<file path="src/rtl/multicycle_control.sv">
// Main control FSM for the multicycle RV32 core (lw, sw, R-type, beq, jal).
// Latency: Moore outputs from the state register. pcwrite and irwrite also follow zero/mem_ready combinationally.
// Backpressure: FETCH, MEMREAD and MEMWRITE hold their state until mem_ready (when MEM_WAIT=1).
//
// Ports:
//   clk, rst        core clock (rising edge), asynchronous active-high reset
//   opcode          instr[6:0] from the instruction register
//   zero            ALU zero flag, used for beq
//   mem_ready       unified memory finished the current access this cycle
//   aluop           00 add, 01 sub (compare), 10 use funct bits
//   alusrca         00 PC, 01 OldPC, 10 rs1 data
//   alusrcb         00 rs2 data, 01 immediate, 10 constant 4
//   resultsrc       00 ALUOut reg, 01 memory data reg, 10 ALU result
//   adrsrc          memory address select: 0 PC, 1 Result
//   irwrite         load instruction register (and OldPC)
//   memwrite        memory write strobe
//   regwrite        register file write enable
//   pcwrite         PC load = pcupdate | (branch & zero)
//   illegal_op      sticky flag for an unknown opcode seen in DECODE
//   state           current state encoding (debug)
module multicycle_control #(
   parameter bit MEM_WAIT = 1'b1
) (
   input  logic       clk,
   input  logic       rst,
   input  logic [6:0] opcode,
   input  logic       zero,
   input  logic       mem_ready,
   output logic [1:0] aluop,
   output logic [1:0] alusrca,
   output logic [1:0] alusrcb,
   output logic [1:0] resultsrc,
   output logic       adrsrc,
   output logic       irwrite,
   output logic       memwrite,
   output logic       regwrite,
   output logic       pcwrite,
   output logic       illegal_op,
   output logic [3:0] state
);

   typedef enum logic [3:0] {
      S_FETCH    = 4'd0,
      S_DECODE   = 4'd1,
      S_MEMADR   = 4'd2,
      S_MEMREAD  = 4'd3,
      S_MEMWB    = 4'd4,
      S_MEMWRITE = 4'd5,
      S_EXECR    = 4'd6,
      S_ALUWB    = 4'd7,
      S_BEQ      = 4'd8,
      S_JAL      = 4'd9
   } state_t;

   localparam logic [6:0] OP_LW  = 7'b0000011;
   localparam logic [6:0] OP_SW  = 7'b0100011;
   localparam logic [6:0] OP_R   = 7'b0110011;
   localparam logic [6:0] OP_BEQ = 7'b1100011;
   localparam logic [6:0] OP_JAL = 7'b1101111;

   state_t cur_state;
   state_t nxt_state;
   logic   mem_rdy;      // mem_ready as seen by the FSM
   logic   pcupdate;
   logic   branch;
   logic   set_illegal;

   // With MEM_WAIT=0 the memory is assumed to complete in one cycle.
   assign mem_rdy = MEM_WAIT ? mem_ready : 1'b1;

   always_ff @(posedge clk or posedge rst) begin
      if (rst) begin
         cur_state  <= S_FETCH;
         illegal_op <= 1'b0;
      end else begin
         cur_state <= nxt_state;
         if (set_illegal)
            illegal_op <= 1'b1;
      end
   end

   always_comb begin
      nxt_state   = S_FETCH;
      aluop       = 2'b00;
      alusrca     = 2'b00;
      alusrcb     = 2'b00;
      resultsrc   = 2'b00;
      adrsrc      = 1'b0;
      irwrite     = 1'b0;
      memwrite    = 1'b0;
      regwrite    = 1'b0;
      pcupdate    = 1'b0;
      branch      = 1'b0;
      set_illegal = 1'b0;
      case (cur_state)
         S_FETCH: begin
            // PC+4 goes straight to the PC through the combinational ALU result.
            alusrcb   = 2'b10;
            resultsrc = 2'b10;
            irwrite   = mem_rdy;
            pcupdate  = mem_rdy;
            nxt_state = mem_rdy ? S_DECODE : S_FETCH;
         end
         S_DECODE: begin
            // Precompute OldPC + imm into ALUOut for beq/jal.
            alusrca = 2'b01;
            alusrcb = 2'b01;
            case (opcode)
               OP_LW, OP_SW: nxt_state = S_MEMADR;
               OP_R:         nxt_state = S_EXECR;
               OP_BEQ:       nxt_state = S_BEQ;
               OP_JAL:       nxt_state = S_JAL;
               default: begin
                  nxt_state   = S_FETCH;
                  set_illegal = 1'b1;
               end
            endcase
         end
         S_MEMADR: begin
            alusrca   = 2'b10;
            alusrcb   = 2'b01;
            nxt_state = (opcode == OP_SW) ? S_MEMWRITE : S_MEMREAD;
         end
         S_MEMREAD: begin
            adrsrc    = 1'b1;
            nxt_state = mem_rdy ? S_MEMWB : S_MEMREAD;
         end
         S_MEMWB: begin
            resultsrc = 2'b01;
            regwrite  = 1'b1;
         end
         S_MEMWRITE: begin
            adrsrc    = 1'b1;
            memwrite  = 1'b1;
            nxt_state = mem_rdy ? S_FETCH : S_MEMWRITE;
         end
         S_EXECR: begin
            alusrca   = 2'b10;
            aluop     = 2'b10;
            nxt_state = S_ALUWB;
         end
         S_ALUWB: begin
            regwrite = 1'b1;
         end
         S_BEQ: begin
            alusrca = 2'b10;
            aluop   = 2'b01;
            branch  = 1'b1;
         end
         S_JAL: begin
            // ALU computes OldPC+4 for rd while ALUOut (target) loads the PC.
            alusrca   = 2'b01;
            alusrcb   = 2'b10;
            pcupdate  = 1'b1;
            nxt_state = S_ALUWB;
         end
         default: nxt_state = S_FETCH;
      endcase
   end

   assign pcwrite = pcupdate | (branch & zero);
   assign state   = cur_state;

endmodule

</file>
<file path="config.mk">
export PLATFORM = ihp-sg13g2
export DESIGN_NAME = multicycle_control
export DESIGN_NICKNAME = d
export VERILOG_FILES = /design/src/rtl/multicycle_control.sv
export SDC_FILE = /design/constraint.sdc
export NUM_CORES = 1
export LEC_CHECK = 0
export ABC_AREA = 1
export BUFFER_PORTS_ARGS = -buffer_cell sg13g2_buf_2
export CELL_PAD_IN_SITES_DETAIL_PLACEMENT = 1
export CELL_PAD_IN_SITES_GLOBAL_PLACEMENT = 2
export CORE_AREA = 20 20 83 86
export DETAILED_ROUTE_END_ITERATION = 8
export DIE_AREA = 0 0 103 106
export PLACE_DENSITY = 0.81
export SETUP_SLACK_MARGIN = 0.15
export SLEW_MARGIN = 10
export SYNTH_ARGS = -nofsm -noshare
export SYNTH_HDL_FRONTEND = slang
export SYNTH_SLANG_ARGS = --single-unit
</file>
<file path="constraint.sdc">
create_clock -name clk -period 0.9 [get_ports clk]
set_input_delay 0.18 -clock clk [delete_from_list [all_inputs] [get_ports clk]]
set_output_delay 0.18 -clock clk [all_outputs]
set_load 0.01 [all_outputs]
</file>
==> results of run 1 <==
critical path, stage by stage, from the launching register on:
cell and delay (ns):
dfrbpq_2 0.21, nor2_2 0.10, nand2_2 0.07, nor2_2 0.08, buf_1 0.09, buf_2 0.08
cells by family after synthesis:
logic type | Yosys count | share of synthesized area [%]
compound gates | 4 | 4.684
buf+inv | 17 | 11.61
flops | 5 | 27.49
simple gates | 58 | 56.21
power by group through the flow:
stage	Combinational, mW	Clock [mW]	Sequential (mW)
floorplan	0.295	0	0.401
detailed placement	0.529	0	0.401
CTS	0.610	0.123	0.391
global route	0.751	0.133	0.394
global placement	0.531	0	0.399
finish	0.664	0.119	0.391
state kept, by name, indices dropped and copies added (netlist names):
name	count
state	4
illegal_op	1
synth_stat cells:
| master | instances |
|---|---|
| nand2_1 | 18 |
| inv_1 | 13 |
| nor2_1 | 12 |
| nand3_1 | 9 |
| nor2_2 | 8 |
| dfrbpq_1 | 5 |
| inv_2 | 3 |
| nand2_2 | 3 |
| a21oi_1 | 2 |
| nor2b_1 | 2 |
| nor3_1 | 2 |
| a21oi_2 | 1 |
| and2_1 | 1 |
| and3_1 | 1 |
| inv_4 | 1 |
| nand2b_1 | 1 |
| nand2b_2 | 1 |
| o21ai_1 | 1 |
per-layer routing:
| layer | up-vias | global-route usage (%) | wire (um) |
|---|---|---|---|
| Metal1 | 357 | - | - |
| Metal2 | 264 | 8.736 | 1457 |
| Metal3 | 0 | 5.102 | 1128 |
| Metal4 | 0 | 0 | 0 |
| Metal5 | - | 0 | 0 |
layout make-up:
type,count,area (sq um),area share (%)
Clock inverter,1,5.443,0.3871
Timing Repair Buffer,47,415.5,29.55
Sequential cell,5,252.2,17.94
Clock buffer,3,27.22,1.935
Multi-Input combinational cell,62,593.3,42.19
Inverter,17,112.5,8.000
through the flow:
step	setup slack, ns	hold WS (ns)	power, mW	instances	setup TNS (ns)
after global routing	-0.1333	0.2887	1.278	135	-1.132
after floorplan	0.1393	0.3096	0.6957	84	0
after global placement	0.02341	0.2911	0.9302	112	0
after detailed placement	0.03115	0.2954	0.9306	112	0
final	-0.05267	0.2737	1.174	135	-0.3552
after CTS	-0.04692	0.2802	1.125	130	-0.2378
repair_timing:
item,4_1_cts,5_1_grt
pin swaps,11,8
setup buffers,14,5
endpoints found under the setup margin,17,20
gates resized for setup,8,15
worst paths after layout:
check                      startpoint    endpoint  slack, ns  cells past startpoint
hold reg to reg            illegal_op  illegal_op       0.30                      1
min in group asynchronous         rst    state[3]       0.33                      2
max in group asynchronous         rst    state[0]       0.55                      2
hold / removal              opcode[5]    state[2]       0.27                      3
setup reg to reg             state[1]  illegal_op       0.04                      8
setup / recovery             state[0]     irwrite      -0.05                      5
cells in the final DEF (no fill, tap or decap):
cell and count:
buf_8 1, and3_1 1, nand2b_1 1, dfrbpq_2 4
buf_1 14, nor2b_2 1, and2_1 1, nand2_2 8
nor2_2 14, inv_1 11, nand2_1 13, nand2b_2 1
nor2b_1 1, nand3_1 9, inv_4 2, a21oi_1 2
nor3_1 1, a21oi_2 1, buf_2 35, nor3_2 1
o21ai_1 1, nor2_1 6, inv_2 5, dfrbpq_1 1
==> reports/summary.txt, run 1 <==
dominant cells by area after synthesis = dfrbpq_1, nand2_1, nor2_1
IO Port Bufs = 28
Synth Cell Area = 890.9 sq um
clock sink count = 5
post-synthesis sequential area ratio = 27.49%
FF+latch count, synth = 5
# IOs = 29
GPL Wtd Cong = 0.5292
Seq pwr share = 33.3%
final instance area = 1406 sq um
WL/cell = 19.16 um
initial drt markers = 14
Critical Path Source Type = flip-flop
H-tree depth = 1
leading area contributor after synthesis = dfrbpq_1
total gr overflow = 0
Crit. End Element = output port
total CTS buffers = 3
initial antenna violation count = 0
Layout area overhead = 57.84%
Slew headroom = 93.36%
unrepaired setup endpoints after global routing = true
Max Slew Vio Count = 0
Max-Cap Viols = 0
CTS tree = built
failing checks = negative setup slack
GRT Util Overall = 3.323%
Final Hold Viols = 0
drt pass-1 iters = 3
CTS Hold Bufs = 0
Fmax = 1.050 GHz
drt total wl = 2586 um
final setup violation count = 11
area of the core = 3774 sq um
Clock Power Share = 10.2%
tapcells inserted = 0
syn_area_per_cell = 10.61 sq um
cell count after synthesis = 84
Critical Path Fanout Max = 5
die width = 103 um
Final WS setup = -0.05267 ns
library cells used by synthesis = 18
layout cell share with drive strength beyond 1 = 54.07%
Critical Path AT = 0.77 ns
leakage = 139.7 nW
switching pwr = 0.4556 mW
FILL cells = 316
Core Util, Final = 37.26%
Worst-Margin Slew = 0.1665 ns
Worst Setup Path Type = reg2out
Rows = 16
Final ANT Viol Nets = 0
switching part of the total power = 38.79%
Hold WC Path Type = in2reg
Comb power frac = 56.6%
drt via density = 4.600
Die Y-Extent = 106 um
Mapped Nets = 95
Clk pin slew, worst setup/hold paths = 0.03 ns
fin crit share = 105.9%
status = finished with violations
max-fanout violation count = 0
Root Driver = buf_2
number of global-route vias before repair = 681
nets = 147
Area after DPL = 1152 sq um
final antenna diode count = 0
# DRC = 0
initial core utilization = 23.61%
Max Buffers Root-to-Sink = 2
clock latency on the worst-skew pair = 0.14 ns
hpwl dp = 2097 um
first-pass GRT wire length = 4032 um
worst endpoint required time = 0.72 ns
top cell type's share of synthesized area = 27.49%
total internal power = 0.7187 mW
fin crit period = 0.9527 ns
die footprint = 10920 sq um
Ys Warns = 1
power per cell area = 835.2 nW/um^2
Max VDD drop = 10.70 mV
Layout Skew = 0.001320 ns
largest net degree at the start of global routing = 7
via count = 621
(Power assumes the default switching activity.)
==> run 2, diff against run 1 <==
ABC_AREA = unset   (was 1)
clock period = 1.1 ns   (was 0.9 ns; I/O delays follow)
==> run 2 against run 1 <==
- the flow now finishes without violations
- sequential power down 19%
- count of clock-buffer cells in the layout unchanged
- sequential share of layout area is 1.1 points lower
- clock skew is 0.00060 ns higher
- hold slack improved by 0.020 ns
- largest cell class unchanged
- largest power group unchanged
==> reports/summary.txt, run 2 <==
total CTS buffers = 3 (unchanged)
setup TNS = 0 ns (+0.3552 ns)
Synth Cell Area = 941.7 sq um (+5.7%)
Register-to-Register Path Depth = 6 (-2)
Max Buffers Root-to-Sink = 2 (unchanged)
syn_area_per_cell = 12.07 sq um (+14%)
library cells used by synthesis = 23 (+5)
commonest non-fill, non-tap cells in the layout = buf_2, buf_1, o21ai_1
Ys Warns = 1 (unchanged)
Rows = 16 (unchanged)
die footprint = 10920 sq um (unchanged)
first-pass GRT wire length = 4471 um (+11%)
total internal power = 0.6827 mW (-5.0%)
fin crit period = 0.9947 ns
max reg flops = 4 (unchanged)
largest net degree at the start of global routing = 9 (+2)
die width = 103 um (unchanged)
power per cell area = 721.8 nW/um^2 (-14%)
via count = 644 (+3.7%)
dominant cells by area after synthesis = dfrbpq_1, o21ai_1, nor2_1
leakage = 136.2 nW (-2.5%)
# IOs = 29 (unchanged)
Max Slew Vio Count = 0 (unchanged)
Critical Path Fanout Max = 6 (+1)
Critical Path Source Type = flip-flop
initial core utilization = 24.95% (+1.3 points)
worst endpoint required time = 0.88 ns (+0.16 ns)
layout cell share with drive strength beyond 1 = 45.67% (-8.4 points)
drt pass-1 iters = 4 (+1)
FF+latch count, synth = 5 (unchanged)
WL/cell = 23.35 um (+22%)
post-synthesis sequential area ratio = 26.02% (-1.5 points)
Worst Setup Path Type = reg2out
number of global-route vias before repair = 700 (+2.8%)
H-tree depth = 1 (unchanged)
hold depth = 3 (unchanged)
initial antenna violation count = 0 (unchanged)
GRT Util Overall = 3.699% (+0.38 points)
Final ANT Viol Nets = 0 (unchanged)
final antenna diode count = 0 (unchanged)
tapcells inserted = 0 (unchanged)
Clock Power Share = 9.0% (-1.2 points)
area of the core = 3774 sq um (unchanged)
cell count after synthesis = 78 (-7.1%)
Fmax = 1.005 GHz
Root Driver = buf_2
Mapped Nets = 89 (-6.3%)
area of the multi-input gates = 684.0 sq um (+15%)
fin crit share = 90.43%
status = finished, final reports clean
drt via density = 5.071 (+10%)
switching part of the total power = 36.34% (-2.5 points)
drt total wl = 2965 um (+15%)
Die Y-Extent = 106 um (unchanged)
Seq pwr share = 29.5% (-3.8 points)
CTS tree = built
commonest non-fill, non-tap cell in the layout = buf_2
CTS Hold Bufs = 0 (unchanged)
Max VDD drop = 4.348 mV (-59%)
FF-to-FF setup slack = 0.12 ns (+0.08 ns)
Final Hold Viols = 0 (unchanged)
switching pwr = 0.3898 mW (-14%)
# DRC = 0 (unchanged)
hpwl dp = 2388 um (+14%)
unrepaired setup endpoints after global routing = true
Main synth FF type = dfrbpq_1
leading area contributor after synthesis = dfrbpq_1
Worst-Margin Slew = 0.1527 ns (-0.01382 ns)
Hold WC Path Type = in2reg
Comb power frac = 61.5% (+4.9 points)
commonest cells in the netlist = nor2_1, o21ai_1, nor3_1
Slew headroom = 93.91% (+0.55 points)
Max-Cap Viols = 0 (unchanged)
max-fanout violation count = 0 (unchanged)
total gr overflow = 0 (unchanged)
Critical Path AT = 0.77 ns (about the same)
GPL Wtd Cong = 0.5211 (-1.5%)
cell with the most instances after synthesis = nor2_1
Fin Hold WS = 0.2937 ns (+0.02003 ns)
Layout area overhead = 57.80% (about the same)
FF+latch area = 250.4 sq um (-0.72%)
top cell type's share of synthesized area = 26.02% (-1.5 points)
Final Total Pwr = 1.073 mW (-8.7%)
clock latency on the worst-skew pair = 0.13 ns (about the same)
clock sink count = 5 (unchanged)
Layout Skew = 0.001916 ns (+0.0005961 ns)
FILL cells = 311 (-1.6%)
nets = 139 (-5.4%)
IO Port Bufs = 28 (unchanged)
final setup violation count = 0 (-11)
initial drt markers = 32 (+18)
Clk pin slew, worst setup/hold paths = 0.04 ns (about the same)
Crit. End Element = output port
==> run 2: cell types whose count changed in the layout (fill, tap and decap cells not counted), sizes merged, moves of 6 or more <==
cell   before  now
nor3        2    8
inv        18    6
nand3       9    0
nor2       20   10
nand2      21    1
o21ai       1    9
==> run 2: power groups by stage <==
| stage | Clock (mW) | Sequential, mW | Combinational (mW) |
|---|---|---|---|
| 3_3_place_gp | 0 | 0.312 | 0.527 |
| 2_1_floorplan | 0 | 0.311 | 0.318 |
| 5_1_grt | 0.108 | 0.320 | 0.729 |
| 4_1_cts | 0.100 | 0.314 | 0.627 |
| 3_5_place_dp | 0 | 0.313 | 0.530 |
| 6_report | 0.0965 | 0.316 | 0.660 |
==> run 2: timing repair <==
action                                  4_1_cts  5_1_grt
gates resized for setup                      17       10
hold endpoints to repair                      0        0
setup buffers                                14        2
gates cloned                                  0        0
endpoints found under the setup margin       15       17
pin swaps                                     4        3
==> run 2: final timing paths <==
| kind | startpoint | to |
|---|---|---|
| max | state[3] | pcwrite |
| min | opcode[1] | state[3] |
| max reg2reg | state[3] | state[0] |
| min reg2reg | illegal_op | illegal_op |
| max in group asynchronous | rst | state[0] |
| min in group asynchronous | rst | state[3] |
==> run 2: worst max-delay path, cell delays in order, from the launching register on <==
cell,delay [ns]
dfrbpq_2,0.21
buf_8,0.09
nand2b_1,0.08
o21ai_1,0.09
and2_1,0.10
buf_2,0.08
==> run 2: kinds of logic (layout without fill, tap and decap cells) <==
group                  Yosys count  count (layout)  share of synthesized area [%]
multiplexers                     2               2                          3.854
XOR/XNOR                         2               2                          3.083
AO/OA/AOI/OAI                   18              18                          18.10
buffers and inverters           10              59                          8.094
flip-flops                       5               5                          26.02
AND/OR/NAND/NOR                 41              41                          40.85
==> run 2: through the flow <==
stage	util [%]	cells	setup WS [ns]	area (sq um)
CTS	37.31	125	0.09317	1408
global route	39.38	127	0.05991	1486
finish	39.38	127	0.1053	1486
global placement	31.73	107	0.09807	1198
floorplan	-	78	0.1591	941.7
detailed placement	31.73	107	0.09563	1198
==> run 2: final cells by class <==
type	count	area share, %
Clock buffer	3	1.832
Multi-Input combinational cell	63	46.03
Clock inverter	1	0.3663
Timing Repair Buffer	50	32.97
Sequential cell	5	16.85
Inverter	5	1.954
==> run 2: routing by layer <==
layer	vias to the layer above	GRT usage, %	wire (um)
Metal2	271	10.53	1797
Metal1	373	-	-
Metal3	0	5.102	1167
Metal4	0	0	0
Metal5	-	0	0
==> run 3, diff against run 2 <==
ABC_CLOCK_PERIOD_IN_PS = 1000   (was unset)
CAP_MARGIN = 20   (was unset)
clock period = 1 ns   (was 1.1 ns; I/O delays follow)
==> run 3 against run 2 <==
- the run now ends with negative setup slack unresolved
- power up 32%
- sequential share of layout area shrank 2.7 points
- register-to-register slack worse by 0.09 ns
- flip-flop and latch count stayed put
- clock power is 21% higher
- hold slack got worse by 0.012 ns
- combinational power is 42% higher
- via count is 24% higher
- critical path depth is the same
==> reports/summary.txt, run 3 (synthesized netlist as in run 2, its figures left out) <==
status = finished with violations
failing checks = negative setup slack
drt total wl = 3615 um (+22%)
Max Buffers Root-to-Sink = 2 (unchanged)
Critical Path Fanout Max = 5 (-1)
drt pass-1 iters = 4 (unchanged)
Worst-Margin Slew = 0.1644 ns (+0.01173 ns)
area of the multi-input gates = 743.9 sq um (+8.8%)
Final Hold Viols = 0 (unchanged)
clock sink count = 5 (unchanged)
Final ANT Viol Nets = 0 (unchanged)
Worst path slowest cell = dfrbpq_2
Final WS setup = -0.006427 ns (-0.1117 ns)
drt via density = 5.652 (+11%)
hold depth = 3 (unchanged)
IO Port Bufs = 28 (unchanged)
Place WS = 0.04519 ns (-0.05043 ns)
Slew headroom = 93.44% (-0.47 points)
Max Slew Vio Count = 0 (unchanged)
die width = 103 um (unchanged)
GPL Wtd Cong = 0.5124 (-1.7%)
area of the core = 3774 sq um (unchanged)
GRT Util Overall = 4.084% (+0.39 points)
FF+latch area = 252.2 sq um (+0.72%)
leakage = 124.2 nW (-8.9%)
Layout area overhead = 89.40%
Max-Cap Viols = 0 (unchanged)
Hold WC Path Type = in2reg
Critical R2R Capture = state[0]
Critical Path Source Type = flip-flop
WL/cell = 25.64 um (+9.8%)
Fin Hold WS = 0.2814 ns (-0.01230 ns)
Register-to-Register Path Depth = 7 (+1)
Crit. End Element = output port
Critical Path AT = 0.81 ns (+0.04 ns)
unrepaired setup endpoints after global routing = true
Worst Setup Path Type = reg2out
CP top delay family = buffers and inverters
H-tree depth = 1 (unchanged)
Crit path depth = 5 (unchanged)
FF-to-FF setup slack = 0.03 ns (-0.09 ns)
Cell Chain, Critical Path = buf_1 > buf_2 > nand2b_1 > nor3_2 > buf_2
fin crit share = 100.6%
# IOs = 29 (unchanged)
worst endpoint required time = 0.80 ns (-0.08 ns)
nets = 153 (+10%)
largest net degree at the start of global routing = 9 (unchanged)
total gr overflow = 0 (unchanged)
Critical path origin = state[3]
Layout Skew = 0.001208 ns (-0.0007083 ns)
die footprint = 10920 sq um (unchanged)
tapcells inserted = 0 (unchanged)
total CTS buffers = 3 (unchanged)
commonest non-fill, non-tap cell in the layout = buf_2
setup TNS = -0.007243 ns (-0.007243 ns)
Critical path buffers and inverters = 3 (+1)
worst reg2reg path startpoint = state[3]
Rows = 16 (unchanged)
final setup violation count = 2 (+2)
Fmax = 0.9936 GHz
Core Util, Final = 47.26% (+7.9 points)
Die Y-Extent = 106 um (unchanged)
first-pass GRT wire length = 4903 um (+9.7%)
power per cell area = 794.3 nW/um^2 (+10%)
Clk pin slew, worst setup/hold paths = 0.04 ns (about the same)
Root Driver = buf_2
CP Capture Point = aluop[0]
hpwl dp = 2363 um (-1.1%)
initial core utilization = 24.95% (unchanged)
max reg flops = 4 (unchanged)
initial drt markers = 54 (+69%)
# DRC = 0 (unchanged)
clock latency on the worst-skew pair = 0.14 ns (about the same)
FILL cells = 283 (-9.0%)
Worst path max stage delay = 0.22 ns (about the same)
max-fanout violation count = 0 (unchanged)
layout cell share with drive strength beyond 1 = 53.90% (+8.2 points)
via count = 797 (+24%)
CTS tree = built
Max VDD drop = 4.584 mV (+5.4%)
most frequent cell on the critical path = buf_2
fin crit period = 1.006 ns
initial antenna violation count = 0 (unchanged)
commonest non-fill, non-tap cells in the layout = buf_2, buf_1, buf_8
final antenna diode count = 0 (unchanged)
number of global-route vias before repair = 728 (+4.0%)
==> run 3: cell count changes in the layout (fill, tap and decap cells not counted), sizes merged <==
cell,change
buf,+14
==> run 3: worst min path at each step <==
stage | from | end
final | opcode[1] | state[3]
after global routing | opcode[1] | state[3]
after CTS | opcode[1] | state[3]
after detailed placement | illegal_op | illegal_op
after global placement | illegal_op | illegal_op
after floorplan | illegal_op | illegal_op
==> run 3: layout make-up <==
type | count | area share, %
Multi-Input combinational cell | 63 | 41.71
Clock buffer | 3 | 1.526
Clock inverter | 1 | 0.3052
Timing Repair Buffer | 64 | 40.59
Sequential cell | 5 | 14.14
Inverter | 5 | 1.729
==> run 3: what timing repair did <==
item,in CTS,in global routing
gates resized for setup,22,29
pin swaps,14,10
setup buffers,11,18
hold buffers,0,0
endpoints found under the setup margin,18,18
==> run 3: report_power, final <==
part	total, mW	switching (mW)	internal, mW
sequential	0.359	0.0386	0.321
clock	0.117	0.0552	0.0619
combinational	0.940	0.432	0.508
==> run 3: metal layers <==
metal,global-route usage (%),wire length (um),vias up
Metal3,5.102,1325,10
Metal1,-,-,401
Metal4,0,47,0
Metal2,12.37,2243,386
Metal5,0,0,-
==> run 3: metrics by stage <==
step / std cells / area, sq um / power [mW]
after detailed placement: 108 / 1216 / 0.9443
after floorplan: 78 / 948.9 / 0.7016
final: 141 / 1784 / 1.417
after global routing: 141 / 1784 / 1.512
after global placement: 108 / 1216 / 0.9273
after CTS: 123 / 1464 / 1.190
==> run 3: worst min-delay path, delay by kind of cell <==
family        cells  cell delay [ns]
buf+inv           1             0.06
simple gates      2             0.13
